Note: the PDK is modified. The flow below ran on ASAP7 with modified .lib files, in which the cells' delays, pin capacitances and power were randomly rescaled. The results are therefore not those of the original ASAP7. The other PDK files (.lef, .gds, wire RC) are unchanged.

**src/rtl/event_priority_encoder_if.sv**
```systemverilog
`default_nettype none
// ============================================================================
//  Module      : event_priority_encoder_if
//  Description : Request lines, valid/ready grant handshake and status for the
//                event priority encoder.
//  Revision    : 1.0  initial release
// ============================================================================
interface event_priority_encoder_if #(
    parameter int N     = 8,
    parameter int IDX_W = 3
);
    logic [N-1:0]     in;
    logic [IDX_W-1:0] out;
    logic             valid;
    logic             ready;
    logic             multi;
    logic             overflow;
    logic [N-1:0]     pending;

    // Encoder side: sees requests and ready, drives the grant and status.
    modport master (
        input  in,
        input  ready,
        output out,
        output valid,
        output multi,
        output overflow,
        output pending
    );

    // Source/consumer side.
    modport slave (
        output in,
        output ready,
        input  out,
        input  valid,
        input  multi,
        input  overflow,
        input  pending
    );
endinterface
`default_nettype wire

```
**src/rtl/event_priority_encoder.sv**
```systemverilog
`default_nettype none
// ============================================================================
//  Module      : event_priority_encoder
//  Description : Captures rising edges on N request lines into a sticky
//                pending vector and presents them one at a time as a binary
//                index over a valid/ready handshake, lowest- or highest-index
//                first.
//  Revision    : 1.0  initial release
// ============================================================================
module event_priority_encoder #(
    parameter int N     = 8,
    parameter int IDX_W = 3,
    parameter int MODE  = 0
) (
    input wire logic                  clk,
    input wire logic                  rst_n,
    event_priority_encoder_if.master  bus
);

    logic [N-1:0]     r_in_prev;
    logic [N-1:0]     r_pending;
    logic [IDX_W-1:0] r_out;
    logic             r_valid;
    logic             r_overflow;

    logic [N-1:0]     w_rise;
    logic             w_acc;
    logic [N-1:0]     w_clr;
    logic [N-1:0]     w_pending_nx;
    logic [IDX_W-1:0] w_enc;

    // Edge detect, accept decode and next pending vector.
    always_comb begin
        w_rise       = bus.in & ~r_in_prev;
        w_acc        = r_valid & bus.ready;
        w_clr        = w_acc ? (N'(1) << r_out) : '0;
        // A rise on the bit being cleared keeps it set: it is a new event.
        w_pending_nx = (r_pending & ~w_clr) | w_rise;
    end

    // Priority encode of the next pending vector; empty vector encodes to 0.
    generate
        if (MODE == 0) begin : g_lowest_first
            always_comb begin
                w_enc = '0;
                for (int i = N - 1; i >= 0; i--) begin
                    if (w_pending_nx[i]) w_enc = IDX_W'(i);
                end
            end
        end else begin : g_highest_first
            always_comb begin
                w_enc = '0;
                for (int i = 0; i < N; i++) begin
                    if (w_pending_nx[i]) w_enc = IDX_W'(i);
                end
            end
        end
    endgenerate

    // State update; the output register only reloads when empty or accepted,
    // so a presented index stays stable under backpressure.
    always_ff @(posedge clk) begin
        if (!rst_n) begin
            r_in_prev  <= '0;
            r_pending  <= '0;
            r_out      <= '0;
            r_valid    <= 1'b0;
            r_overflow <= 1'b0;
        end else begin
            r_in_prev  <= bus.in;
            r_pending  <= w_pending_nx;
            r_overflow <= |(w_rise & r_pending & ~w_clr);
            if (!r_valid || w_acc) begin
                r_out   <= w_enc;
                r_valid <= |w_pending_nx;
            end
        end
    end

    assign bus.out      = r_out;
    assign bus.valid    = r_valid;
    assign bus.overflow = r_overflow;
    assign bus.pending  = r_pending;
    // More than one bit set: clearing the lowest set bit leaves something.
    assign bus.multi    = |(r_pending & (r_pending - N'(1)));

endmodule
`default_nettype wire
```
**src/flat_wrapper.sv**
```systemverilog
// flat-port wrapper written by rule: the top's interface ports become plain ports
module event_priority_encoder_flat 
#(
    parameter int N     = 8,
    parameter int IDX_W = 3,
    parameter int MODE  = 0
)
  (clk, rst_n, bus_in, bus_ready, bus_out, bus_valid, bus_multi, bus_overflow, bus_pending);
  event_priority_encoder_if #(.N(N), .IDX_W(IDX_W)) bus_i ();
  input wire logic clk;
  input wire logic rst_n;
  input wire logic [$bits(bus_i.in)-1:0] bus_in;
  input wire logic [$bits(bus_i.ready)-1:0] bus_ready;
  output wire logic [$bits(bus_i.out)-1:0] bus_out;
  output wire logic [$bits(bus_i.valid)-1:0] bus_valid;
  output wire logic [$bits(bus_i.multi)-1:0] bus_multi;
  output wire logic [$bits(bus_i.overflow)-1:0] bus_overflow;
  output wire logic [$bits(bus_i.pending)-1:0] bus_pending;
  assign bus_i.in = bus_in;
  assign bus_i.ready = bus_ready;
  assign bus_out = bus_i.out;
  assign bus_valid = bus_i.valid;
  assign bus_multi = bus_i.multi;
  assign bus_overflow = bus_i.overflow;
  assign bus_pending = bus_i.pending;
  event_priority_encoder #(.N(N), .IDX_W(IDX_W), .MODE(MODE)) u_core (.clk(clk), .rst_n(rst_n), .bus(bus_i));
endmodule
```
**config.mk**
```make
export PLATFORM = asap7
export DESIGN_NAME = event_priority_encoder_flat
export DESIGN_NICKNAME = d
export VERILOG_FILES = /design/src/rtl/event_priority_encoder_if.sv /design/src/rtl/event_priority_encoder.sv /design/src/flat_wrapper.sv
export SDC_FILE = /design/constraint.sdc
export NUM_CORES = 1
export LEC_CHECK = 0
export BUFFER_PORTS_ARGS = -buffer_cell BUFx3_ASAP7_75t_R
export CAP_MARGIN = 20
export CORE_UTILIZATION = 54
export CORNER = WC
export DETAILED_ROUTE_END_ITERATION = 8
export PLACE_DENSITY = 0.79
export SKIP_LAST_GASP = 1
export SYNTH_ARGS = -nofsm -noshare
export SYNTH_HDL_FRONTEND = slang
export SYNTH_SLANG_ARGS = --single-unit
export WC_NLDM_LIB_FILES = /design/modified/asap7sc7p5t_AO_RVT_SS_nldm_211120.lib /design/modified/asap7sc7p5t_INVBUF_RVT_SS_nldm_220122.lib /design/modified/asap7sc7p5t_OA_RVT_SS_nldm_211120.lib /design/modified/asap7sc7p5t_SIMPLE_RVT_SS_nldm_211120.lib /design/modified/asap7sc7p5t_SEQ_RVT_SS_nldm_220123.lib
```
**constraint.sdc**
```tcl
# times in ps, capacitances in fF
create_clock -name clk -period 460 [get_ports clk]
set_input_delay 46 -clock clk [delete_from_list [all_inputs] [get_ports clk]]
set_output_delay 46 -clock clk [all_outputs]
set_load 3 [all_outputs]
```
**asap7_excerpts/config.mk**
```make
# Some lines of asap7/config.mk
# A value set with ?= is a default, which the design's own settings replace.
export DONT_USE_CELLS          = *x1p*_ASAP7* *xp*_ASAP7*
export DONT_USE_CELLS          += SDF* ICG*
export MIN_ROUTING_LAYER       ?= M2
export MIN_CLK_ROUTING_LAYER   ?= M4
export MAX_ROUTING_LAYER       ?= M7
```
**asap7_excerpts/tech.lef**
```lef
# Some lines of asap7/lef/asap7_tech_1x_201209.lef
LAYER M2
  TYPE ROUTING ;
  DIRECTION HORIZONTAL ;
  WIDTH 0.018 ;
  PITCH 0.045 0.036 ;
END M2
LAYER M3
  TYPE ROUTING ;
  DIRECTION VERTICAL ;
  PITCH 0.036 ;
  WIDTH 0.018 ;
END M3
LAYER M4
  TYPE ROUTING ;
  DIRECTION HORIZONTAL ;
  PITCH 0.048 ;
  WIDTH 0.024 ;
END M4
LAYER M5
  TYPE ROUTING ;
  DIRECTION VERTICAL ;
  PITCH 0.048 ;
  WIDTH 0.024 ;
END M5
LAYER M6
  TYPE ROUTING ;
  DIRECTION HORIZONTAL ;
  PITCH 0.064 ;
  WIDTH 0.032 ;
END M6
LAYER M7
  TYPE ROUTING ;
  DIRECTION VERTICAL ;
  PITCH 0.064 ;
  WIDTH 0.032 ;
  TYPE ROUTING ;
  DIRECTION VERTICAL ;
END M7
# Some lines of asap7/lef/asap7sc7p5t_28_R_1x_220121a.lef
SITE asap7sc7p5t
  CLASS CORE ;
  SIZE 0.054 BY 0.270 ;
END asap7sc7p5t
```
**asap7_excerpts/setRC.tcl**
```tcl
# Some lines of asap7/setRC.tcl
# kohm/um and fF/um, for estimates until the routed wires are extracted.
set_layer_rc -layer M2 -resistance 4.62311E-02 -capacitance 1.84542E-01
set_layer_rc -layer M3 -resistance 3.63251E-02 -capacitance 1.53955E-01
set_layer_rc -layer M4 -resistance 2.03083E-02 -capacitance 1.89434E-01
set_layer_rc -layer M5 -resistance 1.93005E-02 -capacitance 1.71593E-01
set_layer_rc -layer M6 -resistance 1.18619E-02 -capacitance 1.76146E-01
set_layer_rc -layer M7 -resistance 1.25311E-02 -capacitance 1.47030E-01
set_wire_rc -signal -resistance 3.23151E-02 -capacitance 1.73323E-01
set_wire_rc -clock -resistance 5.13971E-02 -capacitance 1.44549E-01
```
**asap7_excerpts/modified/cells.lib**
```liberty
/* Modified .lib (not the original ASAP7 values) */
/* An excerpt, not the whole library; the values are the modified ones that the flow read. Cells:
   for some kinds of gate, the type with the most total area after synthesis (run 1). Some cells of
   the worst setup path after layout (run 1) are included. Some of that path's arcs have their delay
   table, with only the index points near the path's slews and loads. Where several tables fit an
   arc's edges, the slowest sets its delay; tables that set no delay on this path are left out. The
   other tables are samples, cut to their first index points. Units and nominal conditions, the same
   in each file, are given once. Everything else is left out. */
/* /design/modified/asap7sc7p5t_AO_RVT_SS_nldm_211120.lib (modified) */
library (asap7sc7p5t_AO_RVT_SS_nldm_211120) {
  delay_model : table_lookup;
  capacitive_load_unit (1,ff);
  leakage_power_unit : "1pW";
  time_unit : "1ps";
  voltage_unit : "1V";
  nom_voltage : 0.63;
  lu_table_template (delay_template_7x7_x1) {
    variable_1 : input_net_transition;
    variable_2 : total_output_net_capacitance;
  }
  cell (AO21x1_ASAP7_75t_R) {
    area : 0.08748;
    leakage_power () {
      value : 2249.75;
    }
    pin (Y) {
      direction : output;
      function : "(A1 * A2) + (B)";
    }
    pin (A1) {
      direction : input;
      capacitance : 0.540231;
      rise_capacitance : 0.540231;
      fall_capacitance : 0.532413;
    }
    pin (A2) {
      direction : input;
      capacitance : 0.554665;
      rise_capacitance : 0.554415;
      fall_capacitance : 0.554665;
    }
    pin (B) {
      direction : input;
      capacitance : 0.555598;
      rise_capacitance : 0.551608;
      fall_capacitance : 0.555598;
    }
  }
  cell (AO32x1_ASAP7_75t_R) {
    area : 0.11664;
    pin (Y) {
      direction : output;
      function : "(A1 * A2 * A3) + (B1 * B2)";
      timing () {
        related_pin : "A3";
        timing_sense : positive_unate;
        timing_type : combinational;
        when : "(A1 * A2 * B1 * !B2)";
        cell_fall (delay_template_7x7_x1) {
          index_1 ("10, 20");
          index_2 ("0.72, 1.44");
          values ( \
            "39.9731, 44.5884", \
            "42.1773, 46.7808" \
          );
        }
      }
    }
    pin (A1) {
      direction : input;
      capacitance : 0.490327;
      rise_capacitance : 0.487311;
      fall_capacitance : 0.490327;
    }
    pin (A2) {
      direction : input;
      capacitance : 0.401997;
      rise_capacitance : 0.401997;
      fall_capacitance : 0.399181;
    }
    pin (A3) {
      direction : input;
      capacitance : 0.452712;
      rise_capacitance : 0.452712;
      fall_capacitance : 0.448701;
    }
    pin (B1) {
      direction : input;
      capacitance : 0.436162;
      rise_capacitance : 0.436162;
      fall_capacitance : 0.435915;
    }
    pin (B2) {
      direction : input;
      capacitance : 0.391749;
      rise_capacitance : 0.391749;
      fall_capacitance : 0.387349;
    }
  }
}
/* /design/modified/asap7sc7p5t_INVBUF_RVT_SS_nldm_220122.lib (modified) */
library (asap7sc7p5t_INVBUF_RVT_SS_nldm_211120) {
  lu_table_template (delay_template_7x7_x1) {
    variable_1 : input_net_transition;
    variable_2 : total_output_net_capacitance;
  }
  cell (BUFx2_ASAP7_75t_R) {
    area : 0.0729;
    leakage_power () {
      value : 3356.9;
    }
    pin (Y) {
      direction : output;
      function : "A";
    }
    pin (A) {
      direction : input;
      capacitance : 0.491305;
      rise_capacitance : 0.491305;
      fall_capacitance : 0.491184;
    }
  }
  cell (BUFx3_ASAP7_75t_R) {
    area : 0.08748;
    pin (Y) {
      direction : output;
      function : "A";
      timing () {
        related_pin : "A";
        timing_sense : positive_unate;
        timing_type : combinational;
        cell_rise (delay_template_7x7_x1) {
          index_1 ("10, 20");
          index_2 ("2.88, 5.76, 11.52");
          values ( \
            "26.3294, 32.8324, 45.1058", \
            "29.9508, 36.4447, 48.7139" \
          );
        }
      }
    }
    pin (A) {
      direction : input;
      capacitance : 0.570076;
      rise_capacitance : 0.570026;
      fall_capacitance : 0.570076;
    }
  }
  cell (INVx1_ASAP7_75t_R) {
    area : 0.04374;
    leakage_power () {
      value : 636.442;
    }
    pin (Y) {
      direction : output;
      function : "!A";
      timing () {
        related_pin : "A";
        timing_sense : negative_unate;
        timing_type : combinational;
        cell_rise (delay_template_7x7_x1) {
          index_1 ("5, 10, 20, 40");
          index_2 ("0.72, 1.44");
          values ( \
            "11.6252, 17.1093", \
            "13.6954, 19.2174", \
            "17.7957, 23.4337", \
            "23.5962, 31.3867" \
          );
        }
      }
    }
    pin (A) {
      direction : input;
      capacitance : 0.572978;
      rise_capacitance : 0.572978;
      fall_capacitance : 0.572331;
    }
  }
}
/* /design/modified/asap7sc7p5t_OA_RVT_SS_nldm_211120.lib (modified) */
library (asap7sc7p5t_OA_RVT_SS_nldm_211120) {
  lu_table_template (delay_template_7x7_x1) {
    variable_1 : input_net_transition;
    variable_2 : total_output_net_capacitance;
  }
  cell (OA211x2_ASAP7_75t_R) {
    area : 0.11664;
    pin (Y) {
      direction : output;
      function : "(A1 * B * C) + (A2 * B * C)";
      timing () {
        related_pin : "C";
        timing_sense : positive_unate;
        timing_type : combinational;
        when : "(A1 * A2 * B)";
        cell_fall (delay_template_7x7_x1) {
          index_1 ("10, 20");
          index_2 ("1.44, 2.88");
          values ( \
            "37.5469, 41.6928", \
            "39.7688, 43.9216" \
          );
        }
      }
    }
    pin (A1) {
      direction : input;
      capacitance : 0.538496;
      rise_capacitance : 0.535564;
      fall_capacitance : 0.538496;
    }
    pin (A2) {
      direction : input;
      capacitance : 0.57287;
      rise_capacitance : 0.57287;
      fall_capacitance : 0.572334;
    }
    pin (B) {
      direction : input;
      capacitance : 0.434281;
      rise_capacitance : 0.434281;
      fall_capacitance : 0.428323;
    }
    pin (C) {
      direction : input;
      capacitance : 0.446436;
      rise_capacitance : 0.446436;
      fall_capacitance : 0.43824;
    }
  }
  cell (OAI21x1_ASAP7_75t_R) {
    area : 0.11664;
    leakage_power () {
      value : 1699.2;
    }
    pin (Y) {
      direction : output;
      function : "(!A1 * !A2) + (!B)";
    }
    pin (A1) {
      direction : input;
      capacitance : 1.22361;
      rise_capacitance : 1.22361;
      fall_capacitance : 1.21199;
    }
    pin (A2) {
      direction : input;
      capacitance : 1.0405;
      rise_capacitance : 1.0405;
      fall_capacitance : 1.03827;
    }
    pin (B) {
      direction : input;
      capacitance : 1.3894;
      rise_capacitance : 1.3883;
      fall_capacitance : 1.3894;
    }
  }
}
/* /design/modified/asap7sc7p5t_SIMPLE_RVT_SS_nldm_211120.lib (modified) */
library (asap7sc7p5t_SIMPLE_RVT_SS_nldm_211120) {
  lu_table_template (delay_template_7x7_x1) {
    variable_1 : input_net_transition;
    variable_2 : total_output_net_capacitance;
  }
  power_lut_template (power_template_7x7_x1) {
    variable_1 : input_transition_time;
    variable_2 : total_output_net_capacitance;
  }
  cell (AND2x2_ASAP7_75t_R) {
    area : 0.08748;
    leakage_power () {
      value : 2710.15;
    }
    pin (Y) {
      direction : output;
      function : "(A * B)";
      internal_power () {
        related_pin : "B";
        rise_power (power_template_7x7_x1) {
          index_1 ("5, 10");
          index_2 ("1.44, 2.88");
          values ( \
            "0.202718, 0.211551", \
            "0.200239, 0.208487" \
          );
        }
      }
    }
    pin (A) {
      direction : input;
      capacitance : 0.501196;
      rise_capacitance : 0.501196;
      fall_capacitance : 0.489612;
    }
    pin (B) {
      direction : input;
      capacitance : 0.549235;
      rise_capacitance : 0.548675;
      fall_capacitance : 0.549235;
    }
  }
  cell (AND3x1_ASAP7_75t_R) {
    area : 0.08748;
    pin (Y) {
      direction : output;
      function : "(A * B * C)";
      timing () {
        related_pin : "A";
        timing_sense : positive_unate;
        timing_type : combinational;
        cell_fall (delay_template_7x7_x1) {
          index_1 ("20, 40, 80");
          index_2 ("1.44, 2.88");
          values ( \
            "29.5653, 36.8528", \
            "35.6471, 42.928", \
            "43.3676, 50.9563" \
          );
        }
      }
    }
    pin (A) {
      direction : input;
      capacitance : 0.614508;
      rise_capacitance : 0.612692;
      fall_capacitance : 0.614508;
    }
    pin (B) {
      direction : input;
      capacitance : 0.572469;
      rise_capacitance : 0.572469;
      fall_capacitance : 0.562222;
    }
    pin (C) {
      direction : input;
      capacitance : 0.571584;
      rise_capacitance : 0.571584;
      fall_capacitance : 0.559357;
    }
  }
  cell (MAJx2_ASAP7_75t_R) {
    area : 0.13122;
    leakage_power () {
      value : 2260.15;
    }
    pin (Y) {
      direction : output;
      function : "(A * B) + (A * C) + (B * C)";
      timing () {
        related_pin : "C";
        timing_sense : positive_unate;
        timing_type : combinational;
        when : "(!A * B)";
        cell_fall (delay_template_7x7_x1) {
          index_1 ("5, 10, 20, 40");
          index_2 ("1.44, 2.88, 5.76");
          values ( \
            "29.8512, 33.8251, 40.3034", \
            "31.0968, 35.0794, 41.5566", \
            "33.2728, 37.245, 43.7342", \
            "37.1659, 41.131, 47.5994" \
          );
        }
      }
    }
    pin (A) {
      direction : input;
      capacitance : 0.539204;
      rise_capacitance : 0.538926;
      fall_capacitance : 0.539204;
    }
    pin (B) {
      direction : input;
      capacitance : 1.01484;
      rise_capacitance : 1.0067;
      fall_capacitance : 1.01484;
    }
    pin (C) {
      direction : input;
      capacitance : 0.856142;
      rise_capacitance : 0.856142;
      fall_capacitance : 0.854487;
    }
  }
  cell (NAND2x1_ASAP7_75t_R) {
    area : 0.08748;
    leakage_power () {
      value : 999.502;
    }
    pin (Y) {
      direction : output;
      function : "(!A) + (!B)";
      timing () {
        related_pin : "A";
        timing_sense : negative_unate;
        timing_type : combinational;
        cell_rise (delay_template_7x7_x1) {
          index_1 ("5, 10");
          index_2 ("0.72, 1.44");
          values ( \
            "16.3039, 21.4736", \
            "18.0948, 23.3089" \
          );
        }
      }
    }
    pin (A) {
      direction : input;
      capacitance : 0.804662;
      rise_capacitance : 0.804662;
      fall_capacitance : 0.776405;
    }
    pin (B) {
      direction : input;
      capacitance : 0.804266;
      rise_capacitance : 0.804186;
      fall_capacitance : 0.804266;
    }
  }
  cell (NOR2x1_ASAP7_75t_R) {
    area : 0.08748;
    leakage_power () {
      value : 1852.97;
    }
    pin (Y) {
      direction : output;
      function : "(!A * !B)";
      timing () {
        related_pin : "A";
        timing_sense : negative_unate;
        timing_type : combinational;
        cell_rise (delay_template_7x7_x1) {
          index_1 ("5, 10");
          index_2 ("0.72, 1.44");
          values ( \
            "11.1558, 14.8758", \
            "12.4614, 16.2091" \
          );
        }
      }
      internal_power () {
        related_pin : "B";
        rise_power (power_template_7x7_x1) {
          index_1 ("5, 10, 20");
          index_2 ("0.72, 1.44, 2.88");
          values ( \
            "0.159366, 0.161685, 0.162959", \
            "0.155093, 0.157875, 0.160203", \
            "0.151646, 0.153909, 0.157384" \
          );
        }
      }
    }
    pin (A) {
      direction : input;
      capacitance : 1.12825;
      rise_capacitance : 1.09571;
      fall_capacitance : 1.12825;
    }
    pin (B) {
      direction : input;
      capacitance : 1.14678;
      rise_capacitance : 1.14678;
      fall_capacitance : 1.14472;
    }
  }
  cell (OR3x1_ASAP7_75t_R) {
    area : 0.08748;
    leakage_power () {
      value : 1069.55;
    }
    pin (Y) {
      direction : output;
      function : "(A) + (B) + (C)";
      timing () {
        related_pin : "A";
        timing_sense : positive_unate;
        timing_type : combinational;
        cell_rise (delay_template_7x7_x1) {
          index_1 ("5, 10, 20");
          index_2 ("0.72, 1.44");
          values ( \
            "18.2883, 22.9213", \
            "19.9462, 24.6021", \
            "23.2526, 27.8837" \
          );
        }
      }
    }
    pin (A) {
      direction : input;
      capacitance : 0.702949;
      rise_capacitance : 0.702949;
      fall_capacitance : 0.702002;
    }
    pin (B) {
      direction : input;
      capacitance : 0.653956;
      rise_capacitance : 0.645516;
      fall_capacitance : 0.653956;
    }
    pin (C) {
      direction : input;
      capacitance : 0.654623;
      rise_capacitance : 0.643187;
      fall_capacitance : 0.654623;
    }
  }
}
/* /design/modified/asap7sc7p5t_SEQ_RVT_SS_nldm_220123.lib (modified) */
library (asap7sc7p5t_SEQ_RVT_SS_nldm_220123) {
  lu_table_template (delay_template_7x7) {
    variable_1 : input_net_transition;
    variable_2 : total_output_net_capacitance;
  }
  power_lut_template (passive_power_template_7x1) {
    variable_1 : input_transition_time;
  }
  cell (DFFHQNx1_ASAP7_75t_R) {
    area : 0.2916;
    leakage_power () {
      value : 2738.97;
    }
    pin (QN) {
      direction : output;
      function : "IQN";
      timing () {
        related_pin : "CLK";
        timing_sense : non_unate;
        timing_type : rising_edge;
        cell_fall (delay_template_7x7) {
          index_1 ("40, 80");
          index_2 ("2.88, 5.76");
          values ( \
            "98.4874, 116.781", \
            "108.687, 126.979" \
          );
        }
      }
    }
    pin (CLK) {
      direction : input;
      capacitance : 0.415373;
      rise_capacitance : 0.415307;
      fall_capacitance : 0.415373;
      internal_power () {
        when : "(!D * !QN)";
        fall_power (passive_power_template_7x1) {
          index_1 ("5, 10");
          values ( \
            "0.613771, 0.610911" \
          );
        }
      }
    }
    pin (D) {
      direction : input;
      capacitance : 0.487995;
      rise_capacitance : 0.487995;
      fall_capacitance : 0.482351;
    }
    ff (IQN,IQNN) {
      clocked_on : "CLK";
      next_state : "!D";
    }
  }
}
```
Results with the modified .lib:
# Cells and area after synthesis (run 1), for the excerpt's cell types
# synth_cells_by_type
lib_cell	n	area_um2
DFFHQNx1	21	6.124
AND2x2	14	1.225
NOR2x1	9	0.787
NAND2x1	8	0.700
OAI21x1	5	0.583
INVx1	12	0.525
OR3x1	6	0.525
AO21x1	5	0.437
AND3x1	4	0.350
BUFx2	4	0.292
MAJx2	2	0.262
AO32x1	2	0.233
OA211x2	2	0.233
BUFx3	2	0.175
types not in the excerpt (15)	31	3.558
all cells	127	16.009

# Slew, load and delay along the final worst setup path (run 1)
# With extracted wires. A load is pins plus wire; the timer also models wire resistance, so a delay can differ from the table's value at that load.
# layout_launch
path_kind	reg-to-output
launch_clock_arrival_ps	66.4
# layout_path_arcs
lib_cell	arc	edge_in_out	input_wire_delay_ps	input_slew_ps	fanout	load_cap_fF	arc_delay_ps	t_out_ps
DFFHQNx1	CLK to QN	rise to fall	0.0	53.3	5	3.53	105.9	172.4
AND3x1	A to Y	fall to fall	0.3	59.8	3	1.97	42.1	214.8
AND2x2	B to Y	fall to fall	0.2	26.2	1	0.98	34.4	249.5
MAJx2	C to Y	fall to fall	0.1	13.5	1	0.60	29.5	279.1
AO32x1	A3 to Y	fall to fall	0.0	11.8	1	0.50	38.9	318.1
OA211x2	C to Y	fall to fall	0.0	14.6	1	0.61	36.2	354.3
INVx1	A to Y	fall to rise	0.0	13.2	1	0.61	14.2	368.5
BUFx3	A to Y	rise to rise	0.0	15.9	1	3.14	28.9	397.4
# layout_path_end
t_arrival_ps	397.8
required_ps	414.0
slack_ps	16.2

Results with the modified .lib:
==> impl_metrics.json, run 1 <==
{
  "status": "completed",
  "drt-vias-per-instance": 6.427,
  "pin_count": 25,
  "path_clk_slew_ps": 53,
  "hold_violations": 0,
  "synth_top_area_cell": "DFFHQNx1",
  "fp.dieW_um": 7.444,
  "ys.warnings.count": 1,
  "place_inst": 183,
  "synth_top_area_share": 0.3825,
  "io_buffers": 24,
  "start_kind": "flop",
  "finalNonFillerCells": 192,
  "final-setup-viol-count": 0,
  "rows": 19,
  "fin_setup_tns_ps": 0,
  "crit_arrival_ps": 398,
  "root_buffer": "BUFx2",
  "critPathCaptureType": "primary output",
  "cts_resized": 0,
  "synth_cells": 127,
  "dr_wl_m3_um": 145,
  "dr_wl_m4_um": 28,
  "hold_depth": 2,
  "finish.utilization": 0.6937,
  "hp-class": "in -> reg",
  "drv_cap": 0,
  "start_util": 0.5779,
  "grt.total_usage": 0.06789,
  "irDropWorstVdd_mv": 2.787,
  "fmax_mhz": 2253,
  "grt_max_degree": 18,
  "async_reset_ff_frac": 0,
  "worst_pin_slew_ps": 141.6,
  "clock_skew_ps": 7.152,
  "fin_crit_sh": 0.9647,
  "dr.pass1.iters": 2,
  "synth.distinct_cells": 29,
  "synth_fp_nets": 138,
  "die-area_um2": 55.41,
  "coreArea_um2": 27.70,
  "syn_area_um2": 16.01,
  "place.gp.congestion": 0.4907,
  "yosys-top-cells-area": "DFFHQNx1 38%, AND2x2 7.7%, NOR2x1 4.9%, NAND2x1 4.4%, OAI21x1 3.6%",
  "powerDensity_mw_per_mm2": 5893,
  "final.fill_count": 177,
  "cts_sinks": 21,
  "dp_hpwl_um": 235.6,
  "grt_pass1_wl_um": 497,
  "final_antenna_net_count": 0,
  "tritoncts": "built",
  "worstPathRequired_ps": 414,
  "drt-total-wl_um": 302,
  "clockBufferDepth": 2,
  "finalMaxSlewViolations": 0,
  "synth_commonest_cells": "21 x DFFHQNx1, 14 x AND2x2, 12 x INVx1",
  "yosysMostFrequentCell": "DFFHQNx1",
  "regArea_um2": 6.124,
  "n_antenna_cell": 0,
  "use_m2": 0.1606,
  "seq_area_frac_synth": 0.3825,
  "first_global_vias": 1097,
  "cts_htree_levels": 1,
  "cts_buffers": 3,
  "die_h_um": 7.444,
  "reg2reg_depth": 6,
  "path_class": "reg -> out",
  "m2_length_um": 117,
  "clk_latency_ps": 67,
  "syn_to_final_growth_pct": 20.03,
  "relSlewSlack": 0.5575,
  "drtIter0Drc": 28,
  "grtUsagem4": 0.01957,
  "wl_per_cell_um": 1.573,
  "drive_above_1_share": 0.4416,
  "drc_errors": 0,
  "fin_crit_ps": 443.8,
  "multiInputGateArea_um2": 8.311,
  "vias": 1234,
  "p_leak_nw": 268.1,
  "avgSynthCellArea_um2": 0.1261,
  "synth_seq_cells": 21,
  "busiest_layer": "M2",
  "fin_nets": 166,
  "grt_setup_unrepaired": "false",
  "grt.m3_usage": 0.1282,
  "overflow": 0,
  "synthFlopType": "DFFHQNx1",
  "crit_fanout": 5
}
## power breakdown
| part | leakage (nW) | switching, mW | internal [mW] |
|---|---|---|---|
| sequential | 52.5 | 0.00362 | 0.0612 |
| clock | 5.67 | 0.0123 | 0.00595 |
| combinational | 210 | 0.0129 | 0.0171 |
| total | 268 | 0.0288 | 0.0842 |
## path summary, 6_finish.rpt
| kind | from | end | slack, ps |
|---|---|---|---|
| worst min-delay path | bus_in[3] | u_core.r_in_prev[3] | 4 |
| worst max register to register | u_core.bus.out[0] | u_core.bus.overflow | 62 |
| worst max-delay path | u_core.bus.pending[1] | bus_multi | 16 |
| worst min register to register | u_core.r_in_prev[2] | u_core.bus.pending[2] | 97 |
## layer usage
| layer | part of all wire | vias up |
|---|---|---|
| M7 | 0 | - |
| M4 | 0.093 | 16 |
| M3 | 0.48 | 80 |
| M2 | 0.39 | 644 |
| M1 | - | 494 |
| M5 | 0.036 | 0 |
| M6 | 0 | 0 |
## cell usage in the layout, fill, tap and decap left out, types with 3 or more instances in the layout
cell type  Yosys  final
AND2x2        14     14
NAND2x1        8      8
OR5x1          3      3
AND4x2         3      3
INVx2          3      4
AND5x1         3      3
AND3x1         4      4
OA21x2         5      5
BUFx2          4      8
DFFHQNx1      21     21
BUFx3          2     25
INVx1         12     12
AO21x1         5      5
NOR2x1         9      9
OAI21x1        5      5
OR3x1          6      6
## worst max-delay path: stages (launching register included)
cell	delay [ps]
DFFHQNx1	106
AND3x1	42
AND2x2	34
MAJx2	30
AO32x1	39
OA211x2	36
INVx1	14
BUFx3	29
## final cells by class
type	instances	share of cell area
Inverter	16	0.04401
Multi-Input combinational cell	83	0.4325
Clock inverter	1	0.003035
Tap cell	38	0.05766
Clock buffer	3	0.01138
Sequential cell	21	0.3187
Timing Repair Buffer	30	0.1328
## cells by family after synthesis
family          share of synthesized area
flops                              0.3825
fa+ha+maj                         0.01639
simple gates                       0.3197
compound gates                     0.1831
buf+inv                           0.09836
## stage by stage
| step | hold slack, ps | area [µm²] | setup WS [ps] | total power [mW] |
|---|---|---|---|---|
| after floorplan | 55.44 | 16.01 | 80.07 | 0.09065 |
| after global placement | 82.20 | 18.57 | 70.65 | 0.09655 |
| after detailed placement | 82.31 | 18.57 | 68.88 | 0.09671 |
| after CTS | 0.1892 | 18.92 | 15.86 | 0.1134 |
| after global routing | 0.5189 | 19.22 | 3.946 | 0.1163 |
| final | 4.153 | 19.22 | 16.23 | 0.1133 |
## sequential cells by signal, summed over array words and instances, names as in the netlist
signal               cells
u_core.bus.pending       8
u_core.bus.valid         1
u_core.bus.out           3
u_core.bus.overflow      1
u_core.r_in_prev         8
## timing repair
action | CTS | global route
hold buffers | 1 | 4
endpoints found under the hold margin | 1 | 4
setup buffers | 0 | 0
Note: power is estimated with default switching activity, not from simulation.
==> run 2, diff against run 1 <==
- CAP_MARGIN: 20 -> unset
- CORE_UTILIZATION: 54 -> 59
- HOLD_SLACK_MARGIN: unset -> 10.0
- PLACE_DENSITY: 0.79 -> 0.86
- clock period: 460 -> 520 ps (I/O delays scaled with it)
Results with the modified .lib:
==> impl_metrics.json, run 2 (synthesized netlist as in run 1, its figures left out) <==
{
  "pin_count": 25,
  "irDropWorstVdd_mv": 2.637,
  "power.share.combinational": 0.266,
  "hp-start": "bus_ready",
  "drt-total-wl_um": 302,
  "cp_slowest_cell": "DFFHQNx1",
  "finalMaxSlewViolations": 0,
  "crit_chain": "AND3x1 -> AND2x2 -> MAJx2 -> AO32x1 -> OA211x2 -> INVx1 -> BUFx3",
  "cts_buffers": 3,
  "crit_fanout": 5,
  "die-area_um2": 51.96,
  "finish.utilization": 0.7766,
  "finalNonFillerCells": 193,
  "clock_power_share": 0.161,
  "path_class": "reg -> out",
  "worstPathRequired_ps": 468,
  "fin_crit_ps": 445.7,
  "grt_pass1_wl_um": 495,
  "die_h_um": 7.208,
  "cts_htree_levels": 1,
  "dp_hpwl_um": 234.8,
  "clockBufferDepth": 2,
  "hold_depth": 3,
  "io_buffers": 24,
  "postPlaceCellArea_um2": 18.43,
  "hold_violations": 0,
  "start_util": 0.6421,
  "overflow": 0,
  "drive_above_1_share": 0.4522,
  "root_buffer": "BUFx2",
  "p_leak_nw": 272.1,
  "regToRegEndpoint": "u_core.bus.overflow",
  "p_switching_uw": 25.73,
  "tritoncts": "built",
  "mostFrequentLayoutCell": "BUFx3",
  "stdcell_area_um2": 19.36,
  "grt_max_degree": 18,
  "final-setup-viol-count": 0,
  "grt.total_usage": 0.07543,
  "power.total_uw": 100.6,
  "drc_errors": 0,
  "fin_setup_tns_ps": 0,
  "hp-class": "in -> reg",
  "timing.reg2reg.setup_slack_ps": 122,
  "n_antenna_cell": 0,
  "cpPeakStageDelay_ps": 104,
  "place_inst": 180,
  "coreArea_um2": 24.93,
  "first_global_vias": 1204,
  "dr.pass1.iters": 2,
  "syn_to_final_growth_pct": 20.95,
  "pwr-share-seq": 0.573,
  "p_int_uw": 74.64,
  "worst_pin_slew_ps": 140.8,
  "crit_arrival_ps": 394,
  "drtIter0Drc": 33,
  "clk_latency_ps": 68,
  "fin_crit_sh": 0.8571,
  "timing.critical_path.buf_inv": 2,
  "drt-vias-per-instance": 6.337,
  "relSlewSlack": 0.5601,
  "cts_sinks": 21,
  "final_antenna_net_count": 0,
  "crit_family": "flip-flops",
  "drv_cap": 0,
  "vias": 1223,
  "mostFrequentLayoutCells": "24 x BUFx3, 21 x DFFHQNx1, 14 x AND2x2",
  "powerDensity_mw_per_mm2": 5197,
  "critPathCaptureType": "primary output",
  "path_depth": 7,
  "start_kind": "flop",
  "final.fill_count": 135,
  "holdPathEnd": "u_core.bus.out[2]",
  "reg2reg_from": "u_core.bus.out[0]",
  "wl_per_cell_um": 1.565,
  "path_clk_slew_ps": 49,
  "clock_skew_ps": 7.039,
  "fin_nets": 169,
  "swShare": 0.2556,
  "rows": 18,
  "grt_setup_unrepaired": "false",
  "place.gp.congestion": 0.4929,
  "fmax_mhz": 2244,
  "fp.dieW_um": 7.208,
  "status": "completed",
  "reg2reg_depth": 6
}
==> run 2: worst max-delay path by stage <==
stage                     startpoint             endpoint  slack (ps)
2_1_floorplan      u_core.bus.out[2]    u_core.bus.out[2]         140
3_3_place_gp       u_core.bus.out[0]    u_core.bus.out[2]         132
3_5_place_dp       u_core.bus.out[0]  u_core.bus.overflow         128
4_1_cts        u_core.bus.pending[1]            bus_multi          73
5_1_grt        u_core.bus.pending[1]            bus_multi          59
6_report       u_core.bus.pending[1]            bus_multi          74
==> run 2: power by group through the flow <==
stage          combinational [mW]  sequential [mW]  clock [mW]
6_report                   0.0268           0.0577      0.0162
5_1_grt                    0.0278           0.0579      0.0173
4_1_cts                    0.0265           0.0576      0.0162
3_5_place_dp               0.0258           0.0596           0
3_3_place_gp               0.0256           0.0595           0
2_1_floorplan              0.0222           0.0580           0
==> run 2: timing repair <==
action,CTS,global route
hold buffers,6,3
setup buffers,0,0
gates resized for setup,0,0
endpoints found under the hold margin,6,4
==> run 2: area by class of cell <==
cell class / count / area [µm²] / share of cell area
inverter: 16 / 0.8456 / 0.04367
timing repair buffer: 33 / 2.756 / 0.1423
clock buffer: 3 / 0.2187 / 0.01130
tap: 36 / 1.050 / 0.05422
multi-input combinational: 83 / 8.311 / 0.4292
sequential: 21 / 6.124 / 0.3163
clock inverter: 1 / 0.05832 / 0.003012
==> run 2: layer usage <==
metal | share of wire | vias to the layer above | wire length [µm] | track usage
M1 | - | 500 | - | -
M2 | 0.34 | 624 | 102 | 0.1421
M3 | 0.51 | 82 | 155 | 0.1643
M4 | 0.099 | 17 | 30 | 0.02541
M5 | 0.040 | 0 | 12 | 0.03518
M6 | 0 | 0 | 0 | 0
M7 | 0 | - | 0 | 0
==> run 2: through the flow <==
stage | worst slack, ps | hold WS (ps)
detailed placement | 128.1 | 88.44
global placement | 132.3 | 88.28
floorplan | 140.1 | 61.44
CTS | 72.58 | 11.10
global route | 59.23 | 18.03
finish | 74.29 | 19.99
==> run 2: worst register-to-register path: stages, from the launching register on <==
cell and delay (ps):
DFFHQNx1 137, INVx8 28, OR5x1 67, AND2x2 39, AO33x2 57, OR4x1 50
OA21x2 25
